===== config.mk =====
export PLATFORM = ihp-sg13g2
export DESIGN_NAME = mem_image_loader
export DESIGN_NICKNAME = d
export VERILOG_FILES = /design/src/rtl/mem_image_loader_pkg.sv /design/src/rtl/mem_image_loader_mfc_watchdog.sv /design/src/rtl/mem_image_loader.sv
export SDC_FILE = /design/constraint.sdc
export NUM_CORES = 1
export LEC_CHECK = 0
export ABC_AREA = 1
export BUFFER_PORTS_ARGS = -buffer_cell sg13g2_buf_2
export CORE_MARGIN = 17
export CORE_UTILIZATION = 35
export CTS_BUF_LIST = sg13g2_buf_8
export DETAILED_ROUTE_END_ITERATION = 8
export PLACE_DENSITY_LB_ADDON = 0.08
export SETUP_SLACK_MARGIN = 0.3
export SLEW_MARGIN = 0
export SYNTH_ARGS = -nofsm -noshare
export SYNTH_HDL_FRONTEND = slang
export SYNTH_SLANG_ARGS = --single-unit

===== constraint.sdc =====
create_clock -name Clk -period 2.5 [get_ports Clk]
set_clock_uncertainty 0.2 [all_clocks]
set_input_delay 0.125 -clock Clk [delete_from_list [all_inputs] [get_ports Clk]]
set_output_delay 0.125 -clock Clk [all_outputs]
set_load 0.02 [all_outputs]

===== src/rtl/mem_image_loader_pkg.sv =====
// rtl/mem_image_loader_pkg.sv - shared types and encodings for the boot image loader
// Purpose: loader state enum and the mem_rw encodings shared with the CPU memory interface.
// Ports: none (package).
package mem_image_loader_pkg;

    typedef enum logic [1:0] {
        ST_ACCEPT = 2'd0,
        ST_WRITE  = 2'd1,
        ST_DONE   = 2'd2,
        ST_ERROR  = 2'd3
    } loader_state_e;

    localparam logic MEM_WRITE = 1'b0;
    localparam logic MEM_READ  = 1'b1;

endpackage


===== src/rtl/mem_image_loader_mfc_watchdog.sv =====
// rtl/mem_image_loader_mfc_watchdog.sv - clear/enable cycle counter with terminal-count flag
// Purpose: counts consecutive enabled cycles; flags the cycle that completes TIMEOUT of them.
// Ports:
//   clk_i     - clock
//   resetn_i  - synchronous active-low reset
//   clear_i   - return the count to zero (has priority over enable_i)
//   enable_i  - count this cycle
//   expire_o  - high while enabled in the TIMEOUT-th consecutive enabled cycle
module mfc_watchdog #(
    parameter int TIMEOUT = 15
) (
    input  logic clk_i,
    input  logic resetn_i,
    input  logic clear_i,
    input  logic enable_i,
    output logic expire_o
);

    localparam int CW = (TIMEOUT < 2) ? 1 : $clog2(TIMEOUT + 1);
    localparam logic [CW-1:0] TERM_CNT = CW'(TIMEOUT - 1);
    localparam logic [CW-1:0] SAT_CNT  = CW'(TIMEOUT);

    logic [CW-1:0] count_q;
    logic [CW-1:0] count_d;

    always_comb begin
        count_d = count_q;
        if (clear_i) begin
            count_d = '0;
        end else if (enable_i && (count_q != SAT_CNT)) begin
            count_d = count_q + 1'b1;
        end
    end

    always_ff @(posedge clk_i) begin
        if (!resetn_i) begin
            count_q <= '0;
        end else begin
            count_q <= count_d;
        end
    end

    // Flag in the cycle whose end would make the count reach TIMEOUT, so the
    // owner can change state on that same edge.
    assign expire_o = enable_i & (count_q == TERM_CNT);

endmodule


===== src/rtl/mem_image_loader.sv =====
// rtl/mem_image_loader.sv - byte-stream to RAM boot image loader holding the CPU until done
// Purpose: accepts image bytes on a valid/ready handshake and writes them to RAM from address 0
//          via the MFA/MFC handshake; releases the CPU once the image is complete.
// Ports:
//   Clk, Clr                     - clock, synchronous active-low reset
//   in_data/in_valid/in_last     - image byte stream; in_ready accepts
//   mem_addr/mem_data/mem_mfa    - RAM write request, mem_rw always write
//   mem_mfc                      - RAM completion
//   cpu_run                      - CPU release
//   byte_count                   - bytes committed to RAM
//   err                          - sticky MFC timeout
module mem_image_loader
    import mem_image_loader_pkg::*;
#(
    parameter int ADDR_W      = 8,
    parameter int MEM_DEPTH   = 256,
    parameter int MFC_TIMEOUT = 15
) (
    input  logic              Clk,
    input  logic              Clr,
    input  logic [7:0]        in_data,
    input  logic              in_valid,
    input  logic              in_last,
    output logic              in_ready,
    output logic [ADDR_W-1:0] mem_addr,
    output logic [7:0]        mem_data,
    output logic              mem_mfa,
    output logic              mem_rw,
    input  logic              mem_mfc,
    output logic              cpu_run,
    output logic [ADDR_W:0]   byte_count,
    output logic              err
);

    localparam logic [ADDR_W:0] DEPTH_CNT = (ADDR_W + 1)'(MEM_DEPTH);

    loader_state_e     state_q, state_d;
    logic [ADDR_W-1:0] ptr_q, ptr_d;
    logic [ADDR_W:0]   cnt_q, cnt_d;
    logic [7:0]        data_q, data_d;
    logic              last_q, last_d;
    logic              ready_q, ready_d;
    logic              mfa_q, mfa_d;
    logic              run_q, run_d;
    logic              err_q, err_d;

    logic              mfc_seen;
    logic              wd_expire;

    // MFC only counts while a request is actually outstanding.
    assign mfc_seen = mfa_q & mem_mfc;

    mfc_watchdog #(
        .TIMEOUT(MFC_TIMEOUT)
    ) u_mfc_watchdog (
        .clk_i    (Clk),
        .resetn_i (Clr),
        .clear_i  (state_q != ST_WRITE),
        .enable_i (mfa_q & ~mem_mfc),
        .expire_o (wd_expire)
    );

    always_comb begin
        state_d = state_q;
        ptr_d   = ptr_q;
        cnt_d   = cnt_q;
        data_d  = data_q;
        last_d  = last_q;

        case (state_q)
            ST_ACCEPT: begin
                if (in_valid) begin
                    data_d  = in_data;
                    last_d  = in_last;
                    state_d = ST_WRITE;
                end
            end
            ST_WRITE: begin
                if (mfc_seen) begin
                    ptr_d = ptr_q + 1'b1;
                    cnt_d = cnt_q + 1'b1;
                    // Truncate at capacity: a full RAM ends the load cleanly.
                    if (last_q || ((cnt_q + 1'b1) == DEPTH_CNT)) begin
                        state_d = ST_DONE;
                    end else begin
                        state_d = ST_ACCEPT;
                    end
                end else if (wd_expire) begin
                    state_d = ST_ERROR;
                end
            end
            ST_DONE: begin
                state_d = ST_DONE;
            end
            ST_ERROR: begin
                state_d = ST_ERROR;
            end
            default: begin
                state_d = ST_ERROR;
            end
        endcase

        // Outputs decoded from the next state so they are registered yet
        // change on the same edge as the state itself.
        ready_d = (state_d == ST_ACCEPT);
        mfa_d   = (state_d == ST_WRITE);
        run_d   = (state_d == ST_DONE);
        err_d   = (state_d == ST_ERROR);
    end

    always_ff @(posedge Clk) begin
        if (!Clr) begin
            state_q <= ST_ACCEPT;
            ptr_q   <= '0;
            cnt_q   <= '0;
            data_q  <= '0;
            last_q  <= 1'b0;
            ready_q <= 1'b1;
            mfa_q   <= 1'b0;
            run_q   <= 1'b0;
            err_q   <= 1'b0;
        end else begin
            state_q <= state_d;
            ptr_q   <= ptr_d;
            cnt_q   <= cnt_d;
            data_q  <= data_d;
            last_q  <= last_d;
            ready_q <= ready_d;
            mfa_q   <= mfa_d;
            run_q   <= run_d;
            err_q   <= err_d;
        end
    end

    assign in_ready   = ready_q;
    assign mem_addr   = ptr_q;
    assign mem_data   = data_q;
    assign mem_mfa    = mfa_q;
    assign mem_rw     = MEM_WRITE;
    assign cpu_run    = run_q;
    assign byte_count = cnt_q;
    assign err        = err_q;

endmodule

**Yosys cells after proc, flatten, opt, wreduce, memory -nomap -nowiden**

Index checks and enable logic that the tools add are counted.

- Output and inout bits: 30
- Bits in registers: 36

- Bitwise operators: 5
- $add $sub $neg: 3
- Muxes and demuxes: 5
- Equal/unequal tests: 10
- Reduce and logical (&&, ||, !) cells: 7

Operators with widths:

| cell | count |
|---|---|
| $add A9 B1 Y9 const B | 1 |
| $eq A9 B9 Y1 const B | 1 |
| $add A8 B1 Y8 const B | 1 |
| $eq A2 B2 Y1 const B | 4 |
| $mux W2 | 4 |
| $pmux W2 S4 | 1 |
| $add A4 B1 Y4 const B | 1 |
| $eq A2 B1 Y1 const B | 2 |
| $eq A4 B4 Y1 const B | 1 |
| $logic_not A2 Y1 | 2 |
| $ne A4 B4 Y1 const B | 1 |
| $reduce_and A2 Y1 | 2 |
| $and A1 B1 Y1 | 3 |
| $ne A2 B1 Y1 const B | 1 |
| $not A1 Y1 | 2 |
| $reduce_or A2 Y1 | 1 |
| $logic_and A1 B1 Y1 | 1 |
| $logic_or A1 B1 Y1 | 1 |

**Longest topological paths before layout**

Gate-level depths: netlist of the first run.

- Depth after elaboration: 7
- Depth in mapped cells: 8
- Depth with buffers taken out: 8

**By module**

A second synthesis of the first run with hierarchy kept.

- Cell total of the unflattened synthesis: 193
- Area, all modules: 3046.4 µm²

By module, submodules not included:

| module | cells an instance | area an instance (µm²) | instances |
|---|---|---|---|
| mem_image_loader | 166 | 2669.0 | 1 |
| mfc_watchdog | 27 | 377.4 | 1 |

**Worst setup path after synthesis of the first run**

OpenSTA, ideal clock, no wires.

- Path kind: reg-to-reg
- From: reg cnt_q[1] (netlist: byte_count[1])
- To: reg cnt_q[8] (netlist: byte_count[8])
- Buffers on the path: 0
- Stages on the path, launching flop included: 9
- Period minus slack after synthesis: 1.189 ns
- Setup slack: 1.311 ns
- Arrival: 0.866 ns
- Path through: dfrbpq_1 > nand2_2 > nor3_1 > nand3_1 > nor3_1 > nand2_1 > nand2b_1 > nand2_1 > nor2_1

- Cells in the longest elaborated chain, start to end: 1

Ends and longest elaborated chain:

| what | RTL line | RTL |
|---|---|---|
| from (decl) | mem_image_loader.sv:39 | `logic [ADDR_W:0] cnt_q, cnt_d;` |
| from (signal assigned) | mem_image_loader.sv:125 | `cnt_q <= cnt_d;` |
| $add A9 B1 Y9 | mem_image_loader.sv:81 | `cnt_d = cnt_q + 1'b1;` |

Every way passes these cells.
A chain may end at the register's enable or synchronous reset.

**Worst setup path in the final report of the first run**

- From: reg state_q[0]
- To: reg data_q[4] (netlist: mem_data[4])

- Cells in the longest elaborated chain, start to end: 2

Ends and longest elaborated chain:

| what | RTL line | RTL |
|---|---|---|
| from (decl) | mem_image_loader.sv:37 | `loader_state_e state_q, state_d;` |
| from (signal assigned) | mem_image_loader.sv:123 | `state_q <= state_d;` |
| $logic_not A2 Y1 | mem_image_loader.sv:70 | `case (state_q)` |
| $reduce_and A2 Y1 (no source line) | - |  |
| to (signal assigned) | mem_image_loader.sv:126 | `data_q <= data_d;` |
| to (decl) | mem_image_loader.sv:40 | `logic [7:0] data_q, data_d;` |

Every way passes these cells.

==> metrics.cfg, run 1 <==
[run_status]
status=completed

[pwr]
seq_power_share_pct=61.8
cellPowerDensity_nw_per_um2=320
ir_worst_vdd_uv=2160
swShare_pct=15.7
internal_power_mw=1.10
clkPwrFrac_pct=32.4
power_leakage_nw=290
net-switching-power_uw=205
share_comb_of_total_power_pct=5.8

[global_routing]
grt_first_pass_wirelength_mm=8.61
grt_util_all_layers_pct=4.90
grt_pass1_vias=1447
antenna_found_initial=0
grt_start_max_net_pins=9
grt-ovfl-total=0

[drt]
vias_post_dr=1417
detail_route_metal4_wl_um=41
wl_metal2_mm=2.82
post_drt_wl_per_cell_um=18.2
via_per_inst=4.82
firstDrtPassIters=4
routed_wirelength_mm=5.35
drc_violations=0
drt-initial-drc-count=68
postRouteAntennaNets=0
wire_length_on_metal3_mm=2.48

[timing]
fraction_of_the_cycle_the_final_worst_path_needs_pct=58.0
minimum_clock_period_ns=1.45
fmaxAchievable_mhz=689
max_slew_margin_pct=89.9
rsz0062_at_grt=no
fanout_violations=0
finalMaxSlewViolations=0
finalHoldViolCount=0
max_slew.worst_pin.slew_ns=0.253
finalSetupViolCount=0
setup-tns-final_ns=0

[clocking]
worstSkewPairLatency_ns=0.17
cts_tree=done
clk_pin_slew_worst_paths_ns=0.03
tritoncts.num_buffers=9
clockBufferDepth=2
htree_levels=3
cts_sinks=36
cts_root_buf=sg13g2_buf_8
cts_post_setup_buffers_inserted=0

[place]
place_inst=271
place.detailed.hpwl_mm=4.07
gpl.final_weighted_congestion=0.493
place.port_buffers=41

[floorplanning]
io_pins=43
floorplan.tapcells=0
fp.dieH_um=128
std_cell_rows=24
initial_utilization_pct=36.4
core_region_area_sq_um=8450
dieWidth_um=128
design.die.area_sq_um=16300

[critical_path]
crit_type=flop to flop
worstPathMaxFanout=8
critical_path.startpoint_type=flop
critPathArrivalTime_ns=1.30
crit_slowest_cell=sg13g2_dlygate4sd3_1
timing.critical_path.cells=inv_1, nand3_1, buf_1, o21ai_1, dlygate4sd3_1, a21oi_1
slowest_delay_ns=0.38
timing.critical_path.to_type=flop
cp_data_required_time_ns=2.34

[layout]
nFillCells=513
layout-drive-gt1-share_pct=19.4
finalNonFillerCells=294
most-common-layout-cells=sg13g2_buf_2 (41), sg13g2_dfrbpq_1 (36), sg13g2_tiehi (36), sg13g2_inv_1 (33), sg13g2_nor2_1 (25)
antennaDiodeCount=0
mostFrequentLayoutCell=sg13g2_buf_2
num-nets-final=305
areaGrowthSynthToFinish_pct=32.8
final_core_util_pct=48.3

[synthesis]
yosysTopAreaCell=sg13g2_dfrbpq_1
synth.distinct_cells=24
yosys_warnings=1
netlist_top_cells_area=sg13g2_dfrbpq_1 (57%), sg13g2_nor3_1 (6.8%), sg13g2_nor2_1 (5.9%)
synth.cell_area_sq_um=3070
synth_seq_area_share_pct=57.4
avgSynthCellArea_sq_um=15.7
synth.ff_latch_count=36
synthesis.instances=196
synth_top_cell_area_share_pct=57.4

[min_path]
type_of_the_worst_min_delay_path=input pin to flop

[flow_run]
max_cap_viol_count=0

## path summary, 6_finish.rpt
kind / from / endpoint / slack, ns / cells after the start
worst max-delay path: state_q[0] / mem_data[4] / 1.05 / 6
worst min-delay path: in_valid / last_q / 0.009 / 3
worst max register to register: state_q[0] / mem_data[4] / 1.05 / 6
worst min register to register: mem_data[4] / mem_data[4] / 0.08 / 2
## area by class of cell
class,count,area [sq um],share of cell area (%)
Sequential cell,36,1760,43.2
Multi-Input combinational cell,121,1070,26.1
Timing Repair Buffer,57,579,14.2
Tie cell,37,269,6.58
Clock buffer,9,212,5.20
Inverter,30,169,4.14
Clock inverter,4,21.8,0.534
## Yosys cell counts
master / instances
sg13g2_a21oi_1: 18
sg13g2_and2_1: 2
sg13g2_buf_1: 6
sg13g2_buf_4: 1
sg13g2_dfrbpq_1: 36
sg13g2_inv_1: 29
sg13g2_inv_4: 1
sg13g2_nand2_1: 18
sg13g2_nand2_2: 2
sg13g2_nand2b_1: 1
sg13g2_nand3_1: 7
sg13g2_nand4_1: 3
sg13g2_nor2_1: 25
sg13g2_nor2_2: 1
sg13g2_nor2b_1: 4
sg13g2_nor2b_2: 1
sg13g2_nor3_1: 23
sg13g2_nor3_2: 2
sg13g2_nor4_1: 1
sg13g2_o21ai_1: 10
sg13g2_tiehi: 1
sg13g2_tielo: 1
sg13g2_xnor2_1: 1
sg13g2_xor2_1: 2
## worst max-delay path: cells and delay by family, from the launching register on
family	cells	cell delay, ns
buffers and inverters	3	0.65
AND/OR/NAND/NOR	1	0.17
AO/OA/AOI/OAI	2	0.13
flip-flops	1	0.18
## registers in the layout, indices dropped and copies added (netlist names)
register	flops
byte_count	9
mem_addr	8
mem_data	8
u_mfc_watchdog.count_q	4
state_q	2
cpu_run	1
err	1
in_ready	1
last_q	1
mem_mfa	1
## metal layers
metal	track usage (%)	share of wire [%]	up-vias
Metal3	8.32	46	14
Metal5	0	0	-
Metal1	-	-	815
Metal2	11.6	53	588
Metal4	0	0.77	0
## power by group through the flow
stage	Clock, mW	Sequential [mW]	Combinational (mW)
after floorplan	0	0.822	0.0318
after global placement	0	0.815	0.0657
after detailed placement	0	0.815	0.0661
after CTS	0.436	0.808	0.0759
after global routing	0.463	0.809	0.0850
final	0.423	0.808	0.0755
## logic make-up (layout without fill, tap and decap cells)
family          count (synthesis)  in the layout  share of synthesized area [%]
simple gates                   90             90                           25.0
buf+inv                        37            100                           7.38
flops                          36             36                           57.4
compound gates                 28             28                           8.27
xor+xnor                        3              3                           1.42
other cells                     2             37                          0.473
## through the flow
stage | hold slack, ns | power, mW | cell area [sq um] | setup WS, ns
finish | 0.00909 | 1.31 | 4080 | 1.05
global route | 0.0203 | 1.36 | 4080 | 0.937
CTS | 0.00822 | 1.32 | 4080 | 1.03
detailed placement | 0.0803 | 0.881 | 3680 | 1.10
global placement | 0.0763 | 0.880 | 3680 | 1.11
floorplan | 0.0659 | 0.854 | 3330 | 1.31
## repair_timing
item	CTS	global route
hold endpoints to repair	11	0
hold buffers	10	0
gates resized for setup	0	0
(Power assumes the default switching activity.)
==> run 2, diff against run 1 <==
==> constraint.sdc (replaced) <==
create_clock -name Clk -period 1.2 [get_ports Clk]
set_clock_uncertainty 0.2 [all_clocks]
set_input_delay 0.06 -clock Clk [delete_from_list [all_inputs] [get_ports Clk]]
set_output_delay 0.06 -clock Clk [all_outputs]
set_load 0.02 [all_outputs]
==> metrics.cfg, run 2 (same netlist as run 1, synthesis figures left out) <==
[run_status]
status=finished with violations
failed_checks=hold timing

[global_routing]
grt_pass1_vias=1577
grt-ovfl-total=0
antenna_found_initial=0
grt_start_max_net_pins=9
grt_util_all_layers_pct=5.51
grt_first_pass_wirelength_mm=9.73

[critical_path]
crit_family=simple AND/OR/NAND/NOR gates
timing.critical_path.cells=inv_4, nand4_1, buf_4, nor3_2, nand2_2, nor3_1, nor3_2
crit_type=flop to flop
slowest_delay_ns=0.19
critPathArrivalTime_ns=1.00
timing.critical_path.to_type=flop
critical_path.startpoint_type=flop
cp_num_buf_inv=2
cp_data_required_time_ns=1.05
worstPathMaxFanout=6
critPathMostFrequentCell=sg13g2_nor3_2
crit_slowest_cell=sg13g2_dfrbpq_2

[drt]
vias_post_dr=1554
post_drt_wl_per_cell_um=18.0
routed_wirelength_mm=6.07
postRouteAntennaNets=0
drc_violations=0
firstDrtPassIters=4
via_per_inst=4.61
drt-initial-drc-count=65

[place]
place.port_buffers=41
place.detailed.hpwl_mm=4.20
detailedPlace.worstSlack_ns=0.0201
dpl_cell_area_sq_um=3860
place_inst=280
gpl.final_weighted_congestion=0.500

[layout]
most-common-layout-cells=sg13g2_buf_2 (49), sg13g2_tiehi (36), sg13g2_buf_1 (30), sg13g2_inv_1 (29), sg13g2_dfrbpq_1 (24)
finalInstanceArea_sq_um=4700
mostFrequentLayoutCell=sg13g2_buf_2
finalNonFillerCells=337
final_core_util_pct=55.6
antennaDiodeCount=0
nFillCells=483
largest_register_ffs=9
layout-drive-gt1-share_pct=35.9
num-nets-final=345
multiInputGateArea_sq_um=1220
areaGrowthSynthToFinish_pct=53.0
final-seq-area_sq_um=1790

[timing]
post-route-worst-setup-slack_ns=0.0489
fmaxAchievable_mhz=869
max_slew.worst_pin.slew_ns=0.180
finalSetupViolCount=0
minimum_clock_period_ns=1.15
fraction_of_the_cycle_the_final_worst_path_needs_pct=95.9
setup-tns-final_ns=0
finalMaxSlewViolations=0
fanout_violations=0
finalHoldViolCount=6
rsz0062_at_grt=yes
whs_ns=-0.0276
max_slew_margin_pct=92.8

[floorplanning]
floorplan.tapcells=0
std_cell_rows=24
core_region_area_sq_um=8450
initial_utilization_pct=36.4
dieWidth_um=128
io_pins=43
fp.dieH_um=128
design.die.area_sq_um=16300

[clocking]
clk_pin_slew_worst_paths_ns=0.03
tritoncts.num_buffers=9
cts_tree=done
cts_root_buf=sg13g2_buf_8
worstSkewPairLatency_ns=0.17
clockBufferDepth=2
htree_levels=3
post_cts_hold_buffer_count=10
cts_sinks=36

[pwr]
power_leakage_nw=261
ir_worst_vdd_uv=4130
power.total_mw=2.81
cellPowerDensity_nw_per_um2=597

[flow_run]
max_cap_viol_count=0

[min_path]
type_of_the_worst_min_delay_path=input pin to flop

run 2: changes by cell type in the layout (fill, tap and decap cells not counted), sizes merged:
cell / previous run / this run
inv: 34 / 37
buf: 56 / 96
run 2: cell type report:
class / instances / area share, %
Timing Repair Buffer: 97 / 21.2
Inverter: 30 / 3.86
Clock inverter: 7 / 0.810
Tie cell: 37 / 5.71
Sequential cell: 36 / 38.0
Clock buffer: 9 / 4.52
Multi-Input combinational cell: 121 / 25.9
run 2: where the power goes:
group	switching, mW	total (mW)	internal, mW
registers	0.0124	1.69	1.67
logic	0.109	0.204	0.0942
clock network	0.350	0.917	0.568
total	0.471	2.81	2.34
run 2: per-layer routing:
metal | global-route usage, % | wire length (um) | vias up
Metal1 | - | - | 904
Metal2 | 14.8 | 3580 | 643
Metal3 | 8.07 | 2440 | 7
Metal4 | 0 | 52 | 0
Metal5 | 0 | 0 | -
run 2: worst min-delay path, cell delays in order:
cell,delay [ns]
sg13g2_buf_2,0.08
sg13g2_nor4_1,0.06
sg13g2_nor3_2,0.06
run 2: repair_timing:
action,in CTS,in global routing
pin swaps,14,7
hold endpoints to repair,13,4
gates resized for setup,17,26
setup endpoints to repair,35,36
setup buffers,21,10
run 2: worst paths after layout:
path	from	end	slack [ns]	cells past startpoint
min reg2reg	mem_data[6]	mem_data[6]	0.08	2
max reg2reg	state_q[1]	mem_addr[4]	0.05	7
max	state_q[1]	mem_addr[4]	0.05	7
min	mem_mfc	u_mfc_watchdog.count_q[1]	-0.03	3
==> run 3, diff against run 2 <==
--- a/config.mk
+++ b/config.mk
@@ -11,7 +11,7 @@
 export CORE_UTILIZATION = 35
 export CTS_BUF_LIST = sg13g2_buf_8
 export DETAILED_ROUTE_END_ITERATION = 8
-export PLACE_DENSITY_LB_ADDON = 0.08
+export PLACE_DENSITY = 0.64
 export SETUP_SLACK_MARGIN = 0.3
 export SLEW_MARGIN = 0
 export SYNTH_ARGS = -nofsm -noshare
==> metrics.cfg, run 3 (same netlist as run 1, synthesis figures left out) <==
[layout]
num-nets-final=343
finalNonFillerCells=334
most-common-layout-cells=sg13g2_buf_2 (49), sg13g2_tiehi (36), sg13g2_buf_1 (32), sg13g2_inv_1 (26), sg13g2_dfrbpq_1 (25)
largest_register_ffs=9
layout-drive-gt1-share_pct=32.9
areaGrowthSynthToFinish_pct=49.0
mostFrequentLayoutCell=sg13g2_buf_2
antennaDiodeCount=0

[timing]
max_slew_margin_pct=93.5
fanout_violations=0
whs_ns=-0.0350
max_slew.worst_pin.slew_ns=0.162
minimum_clock_period_ns=1.20
finalSetupViolCount=2
finalHoldViolCount=6
fraction_of_the_cycle_the_final_worst_path_needs_pct=100
fmaxAchievable_mhz=830
post-route-worst-setup-slack_ns=-0.00450
finalMaxSlewViolations=0
rsz0062_at_grt=yes

[clocking]
htree_levels=3
cts_tree=done
tritoncts.num_buffers=9
post_cts_hold_buffer_count=10
clk_pin_slew_worst_paths_ns=0.03
cts_root_buf=sg13g2_buf_8
clockBufferDepth=2
worstSkewPairLatency_ns=0.17
cts_sinks=36

[run_status]
failed_checks=hold timing, setup timing
status=finished with violations

[drt]
drc_violations=0
drt-initial-drc-count=62
firstDrtPassIters=4
vias_post_dr=1565
via_per_inst=4.69
postRouteAntennaNets=0
post_drt_wl_per_cell_um=18.6
routed_wirelength_mm=6.21

[global_routing]
grt_first_pass_wirelength_mm=9.40
grt_util_all_layers_pct=5.32
antenna_found_initial=0
grt_start_max_net_pins=9
grt-ovfl-total=0
grt_pass1_vias=1559

[critical_path]
critical_path.startpoint_type=flop
timing.critical_path.to_type=flop
critPathArrivalTime_ns=1.04
worstPathMaxFanout=5
cp_data_required_time_ns=1.04
crit_type=flop to flop

[floorplanning]
floorplan.tapcells=0
dieWidth_um=128
fp.dieH_um=128
io_pins=43
design.die.area_sq_um=16300
initial_utilization_pct=36.4
core_region_area_sq_um=8450
std_cell_rows=24

[place]
place.detailed.hpwl_mm=4.33
place.port_buffers=41
detailedPlace.worstSlack_ns=0.0281
place_inst=279
gpl.final_weighted_congestion=0.508

[min_path]
type_of_the_worst_min_delay_path=input pin to flop

[flow_run]
max_cap_viol_count=0

[pwr]
cellPowerDensity_nw_per_um2=607
power_leakage_nw=265
ir_worst_vdd_uv=3700

run 3: cell types whose count changed in the layout (fill, tap and decap cells not counted), moves of 2 or more:
cell           change
sg13g2_inv_2       +2
sg13g2_buf_8       -3
sg13g2_nor3_2      -6
sg13g2_nor3_1      +6
sg13g2_buf_1       +2
sg13g2_inv_1       -3
run 3: critical path: stages (launching register included):
cell             delay (ns)
sg13g2_dfrbpq_2        0.19
sg13g2_inv_4           0.03
sg13g2_nand4_1         0.14
sg13g2_buf_4           0.14
sg13g2_nor2b_2         0.06
sg13g2_buf_2           0.10
sg13g2_and2_1          0.11
sg13g2_nor2_2          0.03
sg13g2_nor3_1          0.08
run 3: report_power, final:
part | internal (mW) | switching (mW) | total [mW]
clock | 0.565 | 0.333 | 0.898
sequential | 1.67 | 0.0121 | 1.69
combinational | 0.0835 | 0.108 | 0.191
total | 2.32 | 0.453 | 2.78
run 3: per-layer routing:
| layer | wire [um] | GRT usage (%) | vias up |
|---|---|---|---|
| Metal1 | - | - | 896 |
| Metal2 | 3550 | 13.5 | 655 |
| Metal3 | 2570 | 8.41 | 14 |
| Metal4 | 92 | 0 | 0 |
| Metal5 | 0 | 0 | - |
run 3: final timing paths:
path | start | end | slack, ns | cells after the start
worst min-delay path | in_valid | cpu_run | -0.04 | 4
worst max register to register | state_q[1] | byte_count[4] | -0.005 | 8
worst max-delay path | state_q[1] | byte_count[4] | -0.005 | 8
worst min register to register | mem_data[2] | mem_data[2] | 0.09 | 2
run 3: stage by stage:
| step | hold WS, ns | power, mW | instance area [sq um] | util (%) | TNS (ns) |
|---|---|---|---|---|---|
| floorplan | -0.00761 | 1.79 | 3400 | - | 0 |
| global placement | 0.0585 | 1.84 | 3810 | 45.1 | 0 |
| detailed placement | 0.0648 | 1.84 | 3810 | 45.1 | 0 |
| CTS | -0.0215 | 2.78 | 4360 | 51.6 | 0 |
| global route | -0.0297 | 2.87 | 4580 | 54.2 | -0.868 |
| finish | -0.0350 | 2.78 | 4580 | 54.2 | -0.00761 |
run 3: repair_timing:
action                                  CTS  global route
hold endpoints to repair                 15             5
gates resized for setup                  14            21
endpoints found under the setup margin   36            36
pin swaps                                13            10
setup buffers                            14            16
run 3: area by class of cell:
| type | instances | area, sq um |
|---|---|---|
| fill | 493 | 3870 |
| timing repair buffer | 95 | 925 |
| clock buffer | 9 | 212 |
| multi-input combinational | 121 | 1170 |
| inverter | 30 | 185 |
| sequential | 36 | 1780 |
| tie | 37 | 269 |
| clock inverter | 6 | 32.7 |
